[src/rtl/mode_sweeper.sv]
// mode_sweeper: steps MAIN_MODE/SUB_MODE of the stimulus block through
// MODE_FIRST..MODE_LAST. Each step settles, pulses CLR, dwells, then checks
// the stimulus counters. Pass/fail is sticky and the first failing step is kept.
module mode_sweeper #(
  parameter logic [7:0] MODE_FIRST = 8'd1,
  parameter logic [7:0] MODE_LAST  = 8'd69,
  parameter int         BW_DWELL   = 16,
  parameter int         SETTLE     = 4,
  parameter int         CLR_W      = 2
) (
  input  logic                RSTXF,
  input  logic                CLKF,
  input  logic                START,
  input  logic                ABORT,
  input  logic                SUB_SWEEP,
  input  logic                REQ_RECV,
  input  logic [BW_DWELL-1:0] DWELL,
  input  logic [59:0]         RECV_CNT,
  input  logic [63:0]         ERR_CNT,
  output logic [7:0]          MAIN_MODE,
  output logic [7:0]          SUB_MODE,
  output logic                CLR,
  output logic                BUSY,
  output logic                DONE,
  output logic                FAIL,
  output logic [7:0]          FAIL_MODE,
  output logic                FAIL_SUB
);

  // One counter serves settle, clear and dwell; it must hold SETTLE (<=15).
  localparam int CW = (BW_DWELL > 4) ? BW_DWELL : 4;
  localparam logic [CW-1:0] SETTLE_END = CW'(SETTLE);
  localparam logic [CW-1:0] CLR_END    = CW'(CLR_W - 1);

  typedef enum logic [2:0] {
    S_IDLE, S_APPLY, S_CLEAR, S_DWELL, S_CHECK, S_NEXT
  } state_t;

  state_t        state, state_nxt;
  logic [CW-1:0] cnt, cnt_nxt;
  logic [CW-1:0] dwell_end;
  logic [CW-1:0] dwell_in, dwell_end_in;
  logic [7:0]    mode;
  logic          sub;
  logic          sub_sweep_q, req_recv_q;
  logic          last_step, step_fail, go;

  assign go           = START && !ABORT;
  assign dwell_in     = CW'(DWELL);
  // A zero DWELL still dwells one cycle.
  assign dwell_end_in = (dwell_in == '0) ? '0 : dwell_in - CW'(1);
  assign last_step    = !(sub_sweep_q && !sub) && (mode == MODE_LAST);
  assign step_fail    = (ERR_CNT != '0) || (req_recv_q && (RECV_CNT == '0));

  // State, phase counter, and dwell length captured on DWELL entry
  always_ff @(posedge CLKF or negedge RSTXF) begin
    if (!RSTXF) begin
      state     <= S_IDLE;
      cnt       <= '0;
      dwell_end <= '0;
    end else begin
      state <= state_nxt;
      cnt   <= cnt_nxt;
      if (state == S_CLEAR && state_nxt == S_DWELL)
        dwell_end <= dwell_end_in;
    end
  end

  // Next-state: each timed phase ends when the counter hits its last cycle
  always_comb begin
    state_nxt = state;
    cnt_nxt   = cnt + CW'(1);
    case (state)
      S_IDLE: begin
        cnt_nxt = '0;
        if (go) state_nxt = S_APPLY;
      end
      S_APPLY: begin
        // One entry cycle plus SETTLE held cycles.
        if (cnt == SETTLE_END) begin
          state_nxt = S_CLEAR;
          cnt_nxt   = '0;
        end
      end
      S_CLEAR: begin
        if (cnt == CLR_END) begin
          state_nxt = S_DWELL;
          cnt_nxt   = '0;
        end
      end
      S_DWELL: begin
        if (cnt == dwell_end) begin
          state_nxt = S_CHECK;
          cnt_nxt   = '0;
        end
      end
      S_CHECK: begin
        state_nxt = S_NEXT;
        cnt_nxt   = '0;
      end
      S_NEXT: begin
        state_nxt = last_step ? S_IDLE : S_APPLY;
        cnt_nxt   = '0;
      end
      default: begin
        state_nxt = S_IDLE;
        cnt_nxt   = '0;
      end
    endcase
    if (ABORT && state != S_IDLE) begin
      state_nxt = S_IDLE;
      cnt_nxt   = '0;
    end
  end

  // Sweep position, sampled options and sticky result flags
  always_ff @(posedge CLKF or negedge RSTXF) begin
    if (!RSTXF) begin
      mode        <= '0;
      sub         <= 1'b0;
      sub_sweep_q <= 1'b0;
      req_recv_q  <= 1'b0;
      DONE        <= 1'b0;
      FAIL        <= 1'b0;
      FAIL_MODE   <= '0;
      FAIL_SUB    <= 1'b0;
    end else begin
      if (state == S_IDLE && go) begin
        mode        <= MODE_FIRST;
        sub         <= 1'b0;
        sub_sweep_q <= SUB_SWEEP;
        req_recv_q  <= REQ_RECV;
        DONE        <= 1'b0;
        FAIL        <= 1'b0;
        FAIL_MODE   <= '0;
        FAIL_SUB    <= 1'b0;
      end
      if (!ABORT) begin
        if (state == S_CHECK && step_fail && !FAIL) begin
          FAIL      <= 1'b1;
          FAIL_MODE <= mode;
          FAIL_SUB  <= sub;
        end
        if (state == S_NEXT) begin
          // Compare before incrementing so MODE_LAST=255 never wraps.
          if (sub_sweep_q && !sub) begin
            sub <= 1'b1;
          end else if (mode == MODE_LAST) begin
            DONE <= 1'b1;
          end else begin
            mode <= mode + 8'd1;
            sub  <= 1'b0;
          end
        end
      end
    end
  end

  // Registered drive to stimulus; zeroed in the same cycle the FSM reaches IDLE
  always_ff @(posedge CLKF or negedge RSTXF) begin
    if (!RSTXF) begin
      MAIN_MODE <= '0;
      SUB_MODE  <= '0;
      CLR       <= 1'b0;
      BUSY      <= 1'b0;
    end else begin
      if (state_nxt == S_IDLE) begin
        MAIN_MODE <= '0;
        SUB_MODE  <= '0;
      end else if (state == S_APPLY) begin
        MAIN_MODE <= mode;
        SUB_MODE  <= {7'b0, sub};
      end
      CLR  <= (state_nxt == S_CLEAR);
      BUSY <= (state_nxt != S_IDLE);
    end
  end

endmodule

[config.mk]
export PLATFORM = ihp-sg13g2
export DESIGN_NAME = mode_sweeper
export DESIGN_NICKNAME = d
export VERILOG_FILES = /design/src/rtl/mode_sweeper.sv
export SDC_FILE = /design/constraint.sdc
export NUM_CORES = 1
export LEC_CHECK = 0
export BUFFER_PORTS_ARGS = -buffer_cell sg13g2_buf_2
export CORE_ASPECT_RATIO = 1.4
export CORE_MARGIN = 20
export CORE_UTILIZATION = 46
export CTS_BUF_LIST = sg13g2_buf_4 sg13g2_buf_8
export DETAILED_ROUTE_END_ITERATION = 10
export GPL_TIMING_DRIVEN = 0
export PLACE_DENSITY = 0.77
export SLEW_MARGIN = 20
export SYNTH_ARGS = -nofsm -noshare
export SYNTH_HDL_FRONTEND = slang
export SYNTH_SLANG_ARGS = --single-unit
[constraint.sdc]
create_clock -name CLKF -period 1.5 [get_ports CLKF]
set_clock_uncertainty 0.1 [all_clocks]
set_input_delay 0.375 -clock CLKF [delete_from_list [all_inputs] [get_ports CLKF]]
set_output_delay 0.375 -clock CLKF [all_outputs]
set_load 0.02 [all_outputs]
### After elaboration in Yosys (flattened, before gate mapping)

Cells that the tools add are included.

| cells by class | value |
|---|---|
| muxes and demuxes | 41 |
| reduce and logical (&&, ||, !) cells | 22 |
| add/subtract/negate cells | 3 |
| eq/ne operators | 11 |

Operator list:

| kind | number |
|---|---|
| 2-to-1 mux 8 bit | 12 |
| 2-to-1 mux 16 bit | 5 |
| nonzero test 64 bit | 1 |
| zero test 60 bit | 1 |
| one-hot mux 16 bit (3 select lines) | 1 |
| one-hot mux 3 bit (6 select lines) | 1 |
| 2-to-1 mux 1 bit | 17 |
| adder 16 x 1 -> 16 bit, second input constant | 1 |
| == test 16 x 1 -> 1 bit, second input constant | 1 |
| == test 16 bit | 1 |
| == test 16 x 3 -> 1 bit, second input constant | 1 |
| zero test 16 bit | 1 |
| subtractor 16 x 1 -> 16 bit, second input constant | 1 |
| 2-to-1 mux 3 bit | 5 |
| == test 3 x 2 -> 1 bit, second input constant | 4 |
| logical AND 1 bit | 9 |
| adder 8 x 1 -> 8 bit, second input constant | 1 |
| == test 8 x 7 -> 1 bit, second input constant | 1 |
| == test 3 bit, second input constant | 2 |
| zero test 3 bit | 2 |
| nonzero test 3 bit | 2 |
| zero test 1 bit | 4 |
| == test 3 x 1 -> 1 bit, second input constant | 1 |
| nonzero test 2 bit | 1 |
| logical OR 1 bit | 1 |

| storage, ports and cells | value |
|---|---|
| logic and storage cells | 92 |
| bits of input ports | 146 |
| flip-flop bits (word level) | 75 |
| output and inout bits | 29 |

### Longest topological paths before layout

Gate-level depths: netlist of run 1.

| depth | value |
|---|---|
| depth after elaboration | 9 |
| gate-level depth with buffers | 9 |
| gate-level depth less buffers | 6 |

### Least setup slack after synthesis of run 1

OpenSTA, ideal clock, no wires.

| timing path | value |
|---|---|
| kind | in2reg |
| start point | in ABORT |
| end point | reg mode[7] |
| data required time | 1.273 ns |
| arrival | 1.383 ns |
| setup time | 0.127 ns |
| stages on the path | 7 |
| slack | -0.110 ns |
| path buffers | 2 |
| cell sequence | buf_1 nor4_2 and4_1 buf_8 nand4_1 or3_1 o21ai_1 |

| on the way | value |
|---|---|
| cells in the longest elaborated chain, start to end | 8 |

Ends and longest elaborated chain:

| item | RTL line | text |
|---|---|---|
| from (decl) | 14 | `input logic ABORT,` |
| zero test 1 bit | -- |  |
| logical AND 1 bit | 48 | `assign go = START && !ABORT;` |
| logical AND 1 bit | 128 | `if (state == S_IDLE && go) begin` |
| 2-to-1 mux 8 bit | 128 |  |
| 2-to-1 mux 8 bit | 148 | `end else if (mode == MODE_LAST) begin` |
| 2-to-1 mux 8 bit | 146 | `if (sub_sweep_q && !sub) begin` |
| 2-to-1 mux 8 bit | 144 | `if (state == S_NEXT) begin` |
| 2-to-1 mux 8 bit (*) | 138 | `if (!ABORT) begin` |
| to (signal assigned) | 151 | `mode <= mode + 8'd1;` |
| to (decl) | 43 | `logic [7:0] mode;` |

Mark *: on every way between the ends. The rest lies on a longest branch, timed or not.
A chain may end at the register's enable or synchronous reset.

### Final worst setup path of run 1

| timing path | value |
|---|---|
| start point | reg mode[3] |
| end point | reg MAIN_MODE[3] |

| on the way | value |
|---|---|
| cells in the longest elaborated chain, start to end | 7 |
| elaborated cells between the ends (all ways) | 9 |
| those cells by class | eq/ne: 1; mux: 5; reduce/logical: 3 |

Ends and longest elaborated chain:

| item | RTL line | text |
|---|---|---|
| == test 8 x 7 -> 1 bit | 52 | `assign last_step = !(sub_sweep_q && !sub) && (mode == MODE_LAST);` |
| logical AND 1 bit | 52 |  |
| 2-to-1 mux 1 bit | 102 | `state_nxt = last_step ? S_IDLE : S_APPLY;` |
| one-hot mux 3 bit (6 select lines) | 73 | `case (state)` |
| 2-to-1 mux 3 bit | 110 | `if (ABORT && state != S_IDLE) begin` |
| zero test 3 bit | 167 | `if (state_nxt == S_IDLE) begin` |
| 2-to-1 mux 8 bit / nonzero test 2 bit (equally long branches) | -- |  |
| to (signal assigned) | 171 | `MAIN_MODE <= mode;` |
| to (decl) | 20 | `output logic [7:0] MAIN_MODE,` |

Several ways; a longest one is shown, not always the timed one. The select of a mux whose other input is x is not followed.

==> run summary, run 1 <==
Run status: complete, but fails checks
Failing checks: max-fanout violations, negative setup slack
Startpoint class of the critical path: register
Final Max Slew Viols: 0
Net Sw Power: 1.10 mW
1st-iter DRT viols: 418
Number of cell rows: 38
Worst path required time: 1500 ps
Place WS: -551 ps
FF-to-FF path depth: 11
Crit. End Element: register
Sink Count: 68
Tap Cells: 0
Worst setup margin: -240 ps
Routed wire length: 22200 um
Comb pwr share: 0.219
Netlist cell types: 32
WHS Endpoint: FAIL_MODE[0]
Mapped Area: 0.00714 mm2
Min-Delay Path Class: register to register
Total power: 5.17 mW
DRT antenna net count: 0
Top post-synthesis cells by area: dfrbpq_1, nor4_1, xor2_1, nand2_1, nor2_1
Launch point of the worst reg-to-reg path: mode[3]
Yosys Warn Count: 1
Worst hold stages: 2
Mapped Cells: 435
Vias: 4483
Pre-antenna DRT Iters: 4
Max-fanout violation count: 1
Largest net degree at the start of global routing: 17
CTS tree: done
Seq/Total Area, Yosys: 0.467
R2R Setup Slk: -240 ps
Routed wire per std cell: 30.6 um
Crit path DAT: 1740 ps
Worst slew margin: 0.901
Final Non-Filler Cells: 726
Max Buffers Root-to-Sink: 2
Core area: 0.0150 mm2
CTS HTree Levels: 4
Number of global-route vias before repair: 3994
Final Setup Violations: 40
Area grow syn2layout: 49.4%
Number of vias per cell: 6.17
RSZ-0062 raised after global routing: yes
Die ar.: 0.0272 mm2
Min-delay src: FAIL_MODE[0]
GRT Total Usage: 0.0987
Share of cells above drive strength 1: 0.412
Number of I/O port buffers: 166
Share of the synthesized area in the top cell type: 0.467
HPWL Detailed: 15700 um
Starting density of the core: 0.475
MaxCap Viol Count: 0
Hold slack final: 192 ps
Die H: 187 um
CP Class: register to register
Setup TNS: -5250 ps
Nets: 862
Clock Latency Late Sink: 230 ps
Period utilization: 1.16
VDD IR-drop max: 5880 uV
Final Hold Viols: 0
Reg2reg end: MAIN_MODE[3]
Internal Power: 4.07 mW
GP Congestion: 0.753
Measured slew at the worst slew-check pin: 248 ps
Placed Instances: 633
Max frequency: 0.575 GHz
Reg power frac: 0.515
First-pass GRT wire length: 29900 um
TritonCTS Buffers: 17
DR DRC count: 0
Root buffer cell: buf_8
Min Tclk post-route: 1740 ps
Clock share of power: 0.266
Leading area contributor after synthesis: dfrbpq_1
Syn Area/Cell: 16.4 um2
Crit-path max FO: 7
DIE WIDTH: 145 um
P per Cell Area: 485 mW/mm2
Initial antenna violation count: 0
Synth Register Bits: 68
Worst-path clk slew: 30 ps
Hold_buf cts: 0
Grt total ovfl: 0
Static Leak: 361 nW
Diodes inserted: 0
Sw frac: 0.213
Io pins: 175
cell families after synthesis:
| group | count (synthesis) | synth area share |
|---|---|---|
| flip-flops | 68 | 0.467 |
| AND/OR/NAND/NOR | 214 | 0.279 |
| other | 1 | 0.00102 |
| XOR/XNOR | 42 | 0.0854 |
| buffers and inverters | 47 | 0.0648 |
| multiplexers | 13 | 0.0331 |
| AO/OA/AOI/OAI | 50 | 0.0699 |
cell usage after synthesis:
library cell  count
nor3_1           12
inv_1            11
a221oi_1          1
nor4_2            3
mux2_1           13
buf_8             3
buf_4             5
tielo             1
nor4_1           44
or3_2             1
nand4_1          15
nand2_1          42
nand2b_1         22
or3_1             2
nand2b_2          1
a21oi_1           8
nor2_1           38
and4_1            3
buf_1            17
nand3b_1          1
and2_1            6
o21ai_1          25
or4_1             2
xnor2_1          14
buf_2            10
a21o_1            6
a22oi_1          10
xor2_1           28
dfrbpq_1         68
nor2b_1          13
buf_16            1
nand3_1           9
cells in the final DEF, fill, tap and decap left out, types with 13 or more instances in the layout:
cell and n:
buf_1 84, buf_2 184, buf_8 31, dfrbpq_1 46, dfrbpq_2 22, inv_1 22
mux2_1 13, nand2_1 38, nand2b_1 20, nand4_1 15, nor2_1 33, nor4_1 18
nor4_2 29, o21ai_1 25, xnor2_1 14, xor2_1 28
worst max-delay path, stage by stage, from the launching register on:
cell and delay (ps):
dfrbpq_1 190, buf_8 90, nor2b_1 60, nand4_1 120
buf_2 130, a221oi_1 210, buf_2 140, a21oi_2 80
nor4_2 190, buf_4 170, buf_8 80, a22oi_1 60
per-layer routing:
layer	track usage	wire length, um
Metal2	0.249	11100
Metal3	0.151	9500
Metal4	0.00420	1490
Metal5	0.00144	95
power by group through the flow:
stage                     combinational (mW)  sequential (mW)  clock, mW
final                                   1.13             2.66       1.38
after global routing                    1.19             2.67       1.46
after CTS                              0.932             2.66       1.39
after detailed placement               0.763             2.66          0
after global placement                 0.709             2.66          0
after floorplan                        0.423             2.66          0
flip-flops by register name, summed over array words and instances (netlist names), 3 cells and up:
signal,flops
MAIN_MODE,8
cnt,16
FAIL_MODE,8
mode,8
dwell_end,16
state,3
area by class of cell:
class,count,area (um2)
buffer,26,417
sequential,68,3370
tie,7,50.8
multi-input combinational,319,3700
clock buffer,17,401
inverter,11,65.3
fill,668,4370
clock inverter,12,65.3
timing repair buffer,266,2580
per-stage QoR:
| stage | area, um2 | util |
|---|---|---|
| after floorplan | 7250 | - |
| after global placement | 8750 | 0.582 |
| after detailed placement | 8940 | 0.595 |
| after CTS | 10100 | 0.673 |
| after global routing | 10700 | 0.709 |
| final | 10700 | 0.709 |
worst max path at each step:
stage | startpoint | end | slack (ps) | cells past startpoint
6_report | mode[3] | MAIN_MODE[3] | -240 | 11
2_1_floorplan | ABORT | mode[7] | -20 | 7
4_1_cts | mode[0] | dwell_end[5] | -60 | 12
3_5_place_dp | state[1] | dwell_end[2] | -550 | 10
5_1_grt | mode[4] | MAIN_MODE[7] | -320 | 11
3_3_place_gp | DWELL[0] | dwell_end[10] | -230 | 9
timing repair:
item,CTS,global route
gates resized for setup,72,59
pin swaps,44,38
setup buffers,50,34
setup endpoints to repair,58,56
cloned,0,0
Power figures use the tool's default switching activity.
==> run 2: changes to the inputs <==
==> constraint.sdc (replaced) <==
create_clock -name CLKF -period 1.5 [get_ports CLKF]
set_clock_uncertainty 0.1 [all_clocks]
set_input_delay 0 -clock CLKF [delete_from_list [all_inputs] [get_ports CLKF]]
set_output_delay 0 -clock CLKF [all_outputs]
set_load 0.02 [all_outputs]
==> run summary, run 2 (synthesis gave the netlist of run 1 again) <==
TritonCTS Buffers: 17 (unchanged)
Final core occ: 0.701 (-0.00833)
Busiest grt layer: Metal2
Critical path buffers and inverters: 5 (unchanged)
Share of cells above drive strength 1: 0.374 (-0.0381)
GP Congestion: 0.697 (-7.6%)
CTS HTree Levels: 4 (unchanged)
Routed wire per std cell: 29.3 um (-4.3%)
Failing checks: max-fanout violations, negative setup slack
Crit-path max FO: 8 (+1)
Tap Cells: 0 (unchanged)
Max Buffers Root-to-Sink: 2 (unchanged)
Core area: 0.0150 mm2 (unchanged)
Worst setup margin: -86.3 ps (+153 ps)
Measured slew at the worst slew-check pin: 256 ps (+8.34 ps)
Crit-path max cell delay: 210 ps (about the same)
Die ar.: 0.0272 mm2 (unchanged)
Comb pwr share: 0.187 (-0.032)
Sink Count: 68 (unchanged)
1st-iter DRT viols: 347 (-17%)
Max-fanout violation count: 1 (unchanged)
RSZ-0062 raised after global routing: yes
Diodes inserted: 0 (unchanged)
Startpoint class of the critical path: register
Vias: 4382 (-2.3%)
Die H: 187 um (unchanged)
Grt total ovfl: 0 (unchanged)
P per Cell Area: 472 mW/mm2 (-2.7%)
DIE WIDTH: 145 um (unchanged)
Root buffer cell: buf_8
Number of vias per cell: 6.04 (-2.1%)
Clock Latency Late Sink: 230 ps (about the same)
Number of I/O port buffers: 166 (unchanged)
Net Sw Power: 1.01 mW (-8.0%)
Worst path required time: 1510 ps (about the same)
MaxCap Viol Count: 0 (unchanged)
DRT antenna net count: 0 (unchanged)
First-pass GRT wire length: 31000 um (+3.6%)
Clock share of power: 0.276 (+0.010)
Routed wire length: 21200 um (-4.5%)
CP max stage cell: dfrbpq_2
CP delay by family, top: simple AND/OR/NAND/NOR gates
DP Area: 0.00887 mm2 (-0.83%)
Final Max Slew Viols: 0 (unchanged)
Commonest non-fill, non-tap cell in the layout: buf_2
Worst-path clk slew: 30 ps (about the same)
Nets: 861 (-0.12%)
Max frequency: 0.630 GHz (+9.7%)
CTS tree: done
Pre-antenna DRT Iters: 5 (+1)
Min-Delay Path Class: primary input to register
CP Class: register to register
Internal Power: 3.95 mW (-2.8%)
GRT Total Usage: 0.103 (+0.00431)
Reg power frac: 0.537 (+0.022)
Number of global-route vias before repair: 4164 (+4.3%)
Crit. End Element: register
Grt Metal2 use: 0.295 (+0.0458)
Min Tclk post-route: 1590 ps (-153 ps)
Initial antenna violation count: 0 (unchanged)
Most used cell along the critical path: buf_16
Final Setup Violations: 31 (-23%)
Run status: complete, but fails checks
Metal3 usage: 0.130 (-0.0217)
Commonest non-fill, non-tap cells in the layout: buf_2, buf_1, dfrbpq_1
Number of cell rows: 38 (unchanged)
CP cell instances: nor4_2, nand4_1, nand3b_1, buf_1, a21oi_2, buf_8, buf_16, buf_16, buf_16, mux2_1
Metal4 Usage GRT: 0.00856 (+0.00437)
Static Leak: 368 nW (+1.9%)
Sw frac: 0.204 (-0.00920)
Largest net degree at the start of global routing: 17 (unchanged)
Final Hold Viols: 0 (unchanged)
Io pins: 175 (unchanged)
Starting density of the core: 0.475 (unchanged)
DR DRC count: 0 (unchanged)
VDD IR-drop max: 9250 uV (+57%)
Fin area: 0.0105 mm2 (-1.2%)
Period utilization: 1.06 (-0.102)
HPWL Detailed: 16400 um (+4.1%)
Worst slew margin: 0.898 (-0.00333)
Crit path DAT: 1600 ps (-140 ps)
Area grow syn2layout: 47.6%
Largest regs: cnt (16), dwell_end (16)
-- run 2: cell count changes in the layout (fill, tap and decap cells not counted), moves of 3 or more --
cell / before / now
buf_16: 8 / 5
dfrbpq_1: 46 / 51
dlygate4sd3_1: 0 / 17
buf_2: 184 / 180
nor4_1: 18 / 34
dfrbpq_2: 22 / 17
buf_4: 2 / 5
nor4_2: 29 / 13
buf_1: 84 / 68
-- run 2: final timing paths --
check	slack [ps]	to	from	cells past startpoint
min reg2reg	190	FAIL_MODE[4]	FAIL_MODE[4]	2
max reg2reg	-90	dwell_end[3]	cnt[4]	10
min in group asynchronous	200	mode[7]	RSTXF	3
max in group asynchronous	530	dwell_end[10]	RSTXF	5
max	-90	dwell_end[3]	cnt[4]	10
min	30	dwell_end[12]	DWELL[12]	4
-- run 2: area by class of cell --
type	instances	area, um2
clock inverter	12	65.3
inverter	11	61.7
multi-input combinational	319	3510
sequential	68	3360
buffer	27	405
clock buffer	17	401
timing repair buffer	264	2680
tie	7	50.8
fill	703	4500
-- run 2: what timing repair did --
item                                    in CTS  in global routing
hold endpoints to repair                    16                  0
setup buffers                               52                 18
hold buffers                                17                  0
endpoints found under the setup margin      57                 59
pin swaps                                   27                 20
gates resized for setup                     62                 37
-- run 2: through the flow --
stage                     instances  hold slack [ps]  setup TNS (ps)  power [mW]  setup slack [ps]
after floorplan                 441            -18.6               0        3.08             0.372
after detailed placement        632             91.7          -15980        3.40              -602
final                           725             33.6           -1260        4.97             -86.3
after global routing            725             25.3           -4310        5.13              -158
after global placement          607             80.7           -6930        3.34              -239
after CTS                       721             22.5            -608        4.93             -53.6
-- run 2: tightest hold or removal path: stages --
cell and delay [ps]:
buf_2 80, xor2_1 80, nor2_1 40, mux2_1 110
-- run 2: routing by layer --
layer | wire (um) | share of wire
Metal2 | 12600 | 0.59
Metal3 | 7250 | 0.34
Metal4 | 1400 | 0.066
Metal5 | 0 | 0
-- run 2: power by group through the flow --
stage          combinational (mW)  clock (mW)  sequential, mW
2_1_floorplan               0.419           0            2.66
3_3_place_gp                0.684           0            2.66
3_5_place_dp                0.743           0            2.66
4_1_cts                     0.896        1.38            2.65
5_1_grt                     0.996        1.46            2.68
6_report                    0.928        1.37            2.67
==> run 3: changes to the inputs <==
--- a/config.mk
+++ b/config.mk
@@ -7,12 +7,13 @@
 export LEC_CHECK = 0
 export BUFFER_PORTS_ARGS = -buffer_cell sg13g2_buf_2
 export CORE_ASPECT_RATIO = 1.4
-export CORE_MARGIN = 20
+export CORE_MARGIN = 35
 export CORE_UTILIZATION = 46
 export CTS_BUF_LIST = sg13g2_buf_4 sg13g2_buf_8
 export DETAILED_ROUTE_END_ITERATION = 10
 export GPL_TIMING_DRIVEN = 0
 export PLACE_DENSITY = 0.77
+export SKIP_CTS_REPAIR_TIMING = 1
 export SLEW_MARGIN = 20
 export SYNTH_ARGS = -nofsm -noshare
 export SYNTH_HDL_FRONTEND = slang
==> run summary, run 3 (synthesis gave the netlist of run 1 again) <==
Run status: complete, but fails checks
Failing checks: max-fanout violations, negative setup slack
Min-Delay Path Class: primary input to register
Critical path buffers and inverters: 5 (unchanged)
GRT Total Usage: 0.0794 (-0.0236)
Sink Count: 68 (unchanged)
Initial antenna violation count: 0 (unchanged)
Min Tclk post-route: 1640 ps (+56.5 ps)
Final Setup Violations: 22 (-29%)
CP cell instances: buf_8, nor2b_2, nand4_1, a221oi_1, buf_2, buf_1, a21oi_2, nor4_2, buf_4, buf_8, a22oi_1
Nets: 850 (-1.3%)
TritonCTS Buffers: 17 (unchanged)
Starting density of the core: 0.473 (-0.00217)
Measured slew at the worst slew-check pin: 244 ps (-12.2 ps)
GP Congestion: 0.722 (+3.6%)
Commonest non-fill, non-tap cells in the layout: buf_2, buf_1, dfrbpq_1
FF-to-FF path depth: 11 (+1)
P per Cell Area: 483 mW/mm2 (+2.4%)
Io pins: 175 (unchanged)
Fin area: 0.0103 mm2 (-2.4%)
Hold slack final: 6.91 ps (-26.7 ps)
MaxCap Viol Count: 0 (unchanged)
Total power: 4.96 mW (about the same)
Number of vias per cell: 6.17 (+2.1%)
Largest regs: cnt (16), dwell_end (16)
Static Leak: 379 nW (+3.0%)
Clock Latency Late Sink: 220 ps (about the same)
Die H: 217 um (+16%)
Diodes inserted: 0 (unchanged)
R2R Setup Slk: -140 ps (-60 ps)
Crit path DAT: 1640 ps (+40 ps)
Area grow syn2layout: 44.0%
RSZ-0062 raised after global routing: yes
CTS tree: done
Largest net degree at the start of global routing: 17 (unchanged)
First-pass GRT wire length: 32500 um (+4.9%)
Crit-path max FO: 8 (unchanged)
Setup TNS: -1990 ps (-728 ps)
Number of global-route vias before repair: 3868 (-7.1%)
Max frequency: 0.609 GHz (-3.4%)
Share of cells above drive strength 1: 0.361 (-0.0124)
Place WS: -549 ps (+52.9 ps)
DIE WIDTH: 175 um (+21%)
HPWL Detailed: 20400 um (+25%)
DR DRC count: 0 (unchanged)
Routed wire per std cell: 34.7 um (+19%)
DP Area: 0.00887 mm2 (about the same)
Vias: 4405 (+0.52%)
Tap Cells: 0 (unchanged)
Final Non-Filler Cells: 714 (-1.5%)
DRT antenna net count: 0 (unchanged)
Worst slew margin: 0.903 (+0.00485)
CTS HTree Levels: 4 (unchanged)
Crit path launch: mode[0]
Core area: 0.0151 mm2 (+0.46%)
VDD IR-drop max: 5360 uV (-42%)
Startpoint class of the critical path: register
Crit. End Element: register
Max Buffers Root-to-Sink: 2 (unchanged)
CP Class: register to register
Commonest non-fill, non-tap cell in the layout: buf_2
1st-iter DRT viols: 313 (-9.8%)
Pre-antenna DRT Iters: 4 (-1)
Worst setup margin: -143 ps (-56.5 ps)
Grt total ovfl: 0 (unchanged)
Final Max Slew Viols: 0 (unchanged)
Routed wl Metal3: 9250 um (+27%)
DRT Metal2 WL: 13600 um (+8.3%)
Root buffer cell: buf_8
Final Hold Viols: 0 (unchanged)
Metal4 WL: 1930 um (+38%)
Max-fanout violation count: 1 (unchanged)
Worst path required time: 1500 ps (about the same)
Min-delay src: DWELL[6]
Number of I/O port buffers: 166 (unchanged)
Period utilization: 1.10 (+0.0377)
Reg2reg end: MAIN_MODE[1]
Die ar.: 0.0381 mm2 (+40%)
Worst-path clk slew: 30 ps (about the same)
Crit-path max cell delay: 200 ps (about the same)
CP delay by family, top: buffers and inverters
Most used cell along the critical path: buf_8
Routed wire length: 24800 um (+17%)
Worst hold stages: 4 (unchanged)
Number of cell rows: 38 (unchanged)
Launch point of the worst reg-to-reg path: mode[0]
Final core occ: 0.680 (-0.0203)
WHS Endpoint: dwell_end[6]
Placed Instances: 633 (+0.16%)
CP max stage cell: a221oi_1
## run 3: changes by cell type in the layout (fill, tap and decap cells not counted), moves of 2 or more
cell / delta
buf_8: -5
dlygate4sd3_1: -4
a21oi_2: -2
a21oi_1: +2
buf_2: -2
buf_1: +2
## run 3: per-layer routing
| metal | up-vias | GRT usage | part of all wire |
|---|---|---|---|
| Metal5 | - | 0 | 0 |
| Metal2 | 2057 | 0.213 | 0.55 |
| Metal4 | 0 | 0.00795 | 0.078 |
| Metal1 | 2111 | - | - |
| Metal3 | 237 | 0.108 | 0.37 |
## run 3: report_power, final
part | internal (mW) | total, mW | switching (mW)
Clock | 0.847 | 1.36 | 0.511
Sequential | 2.61 | 2.66 | 0.0498
Combinational | 0.507 | 0.950 | 0.443
Total | 3.96 | 4.96 | 1.00
## run 3: worst max path at each step
| stage | end | cells after the start |
|---|---|---|
| floorplan | mode[7] | 8 |
| global placement | MAIN_MODE[5] | 9 |
| detailed placement | dwell_end[6] | 10 |
| CTS | dwell_end[6] | 10 |
| global route | dwell_end[14] | 10 |
| finish | MAIN_MODE[1] | 11 |
## run 3: layout make-up
| cell class | instances | area [um2] |
|---|---|---|
| fill | 731 | 4820 |
| multi-input combinational | 319 | 3500 |
| sequential | 68 | 3360 |
| timing repair buffer | 250 | 2450 |
| clock buffer | 17 | 401 |
| buffer | 30 | 379 |
| clock inverter | 12 | 65.3 |
| inverter | 11 | 65.3 |
| tie | 7 | 50.8 |
## run 3: worst reg2reg max path: cells and delay by family (launching register included)
family,cells,stage delay (ps)
AO/OA/AOI/OAI,3,340
buffers and inverters,5,500
flip-flops,1,190
AND/OR/NAND/NOR,3,400
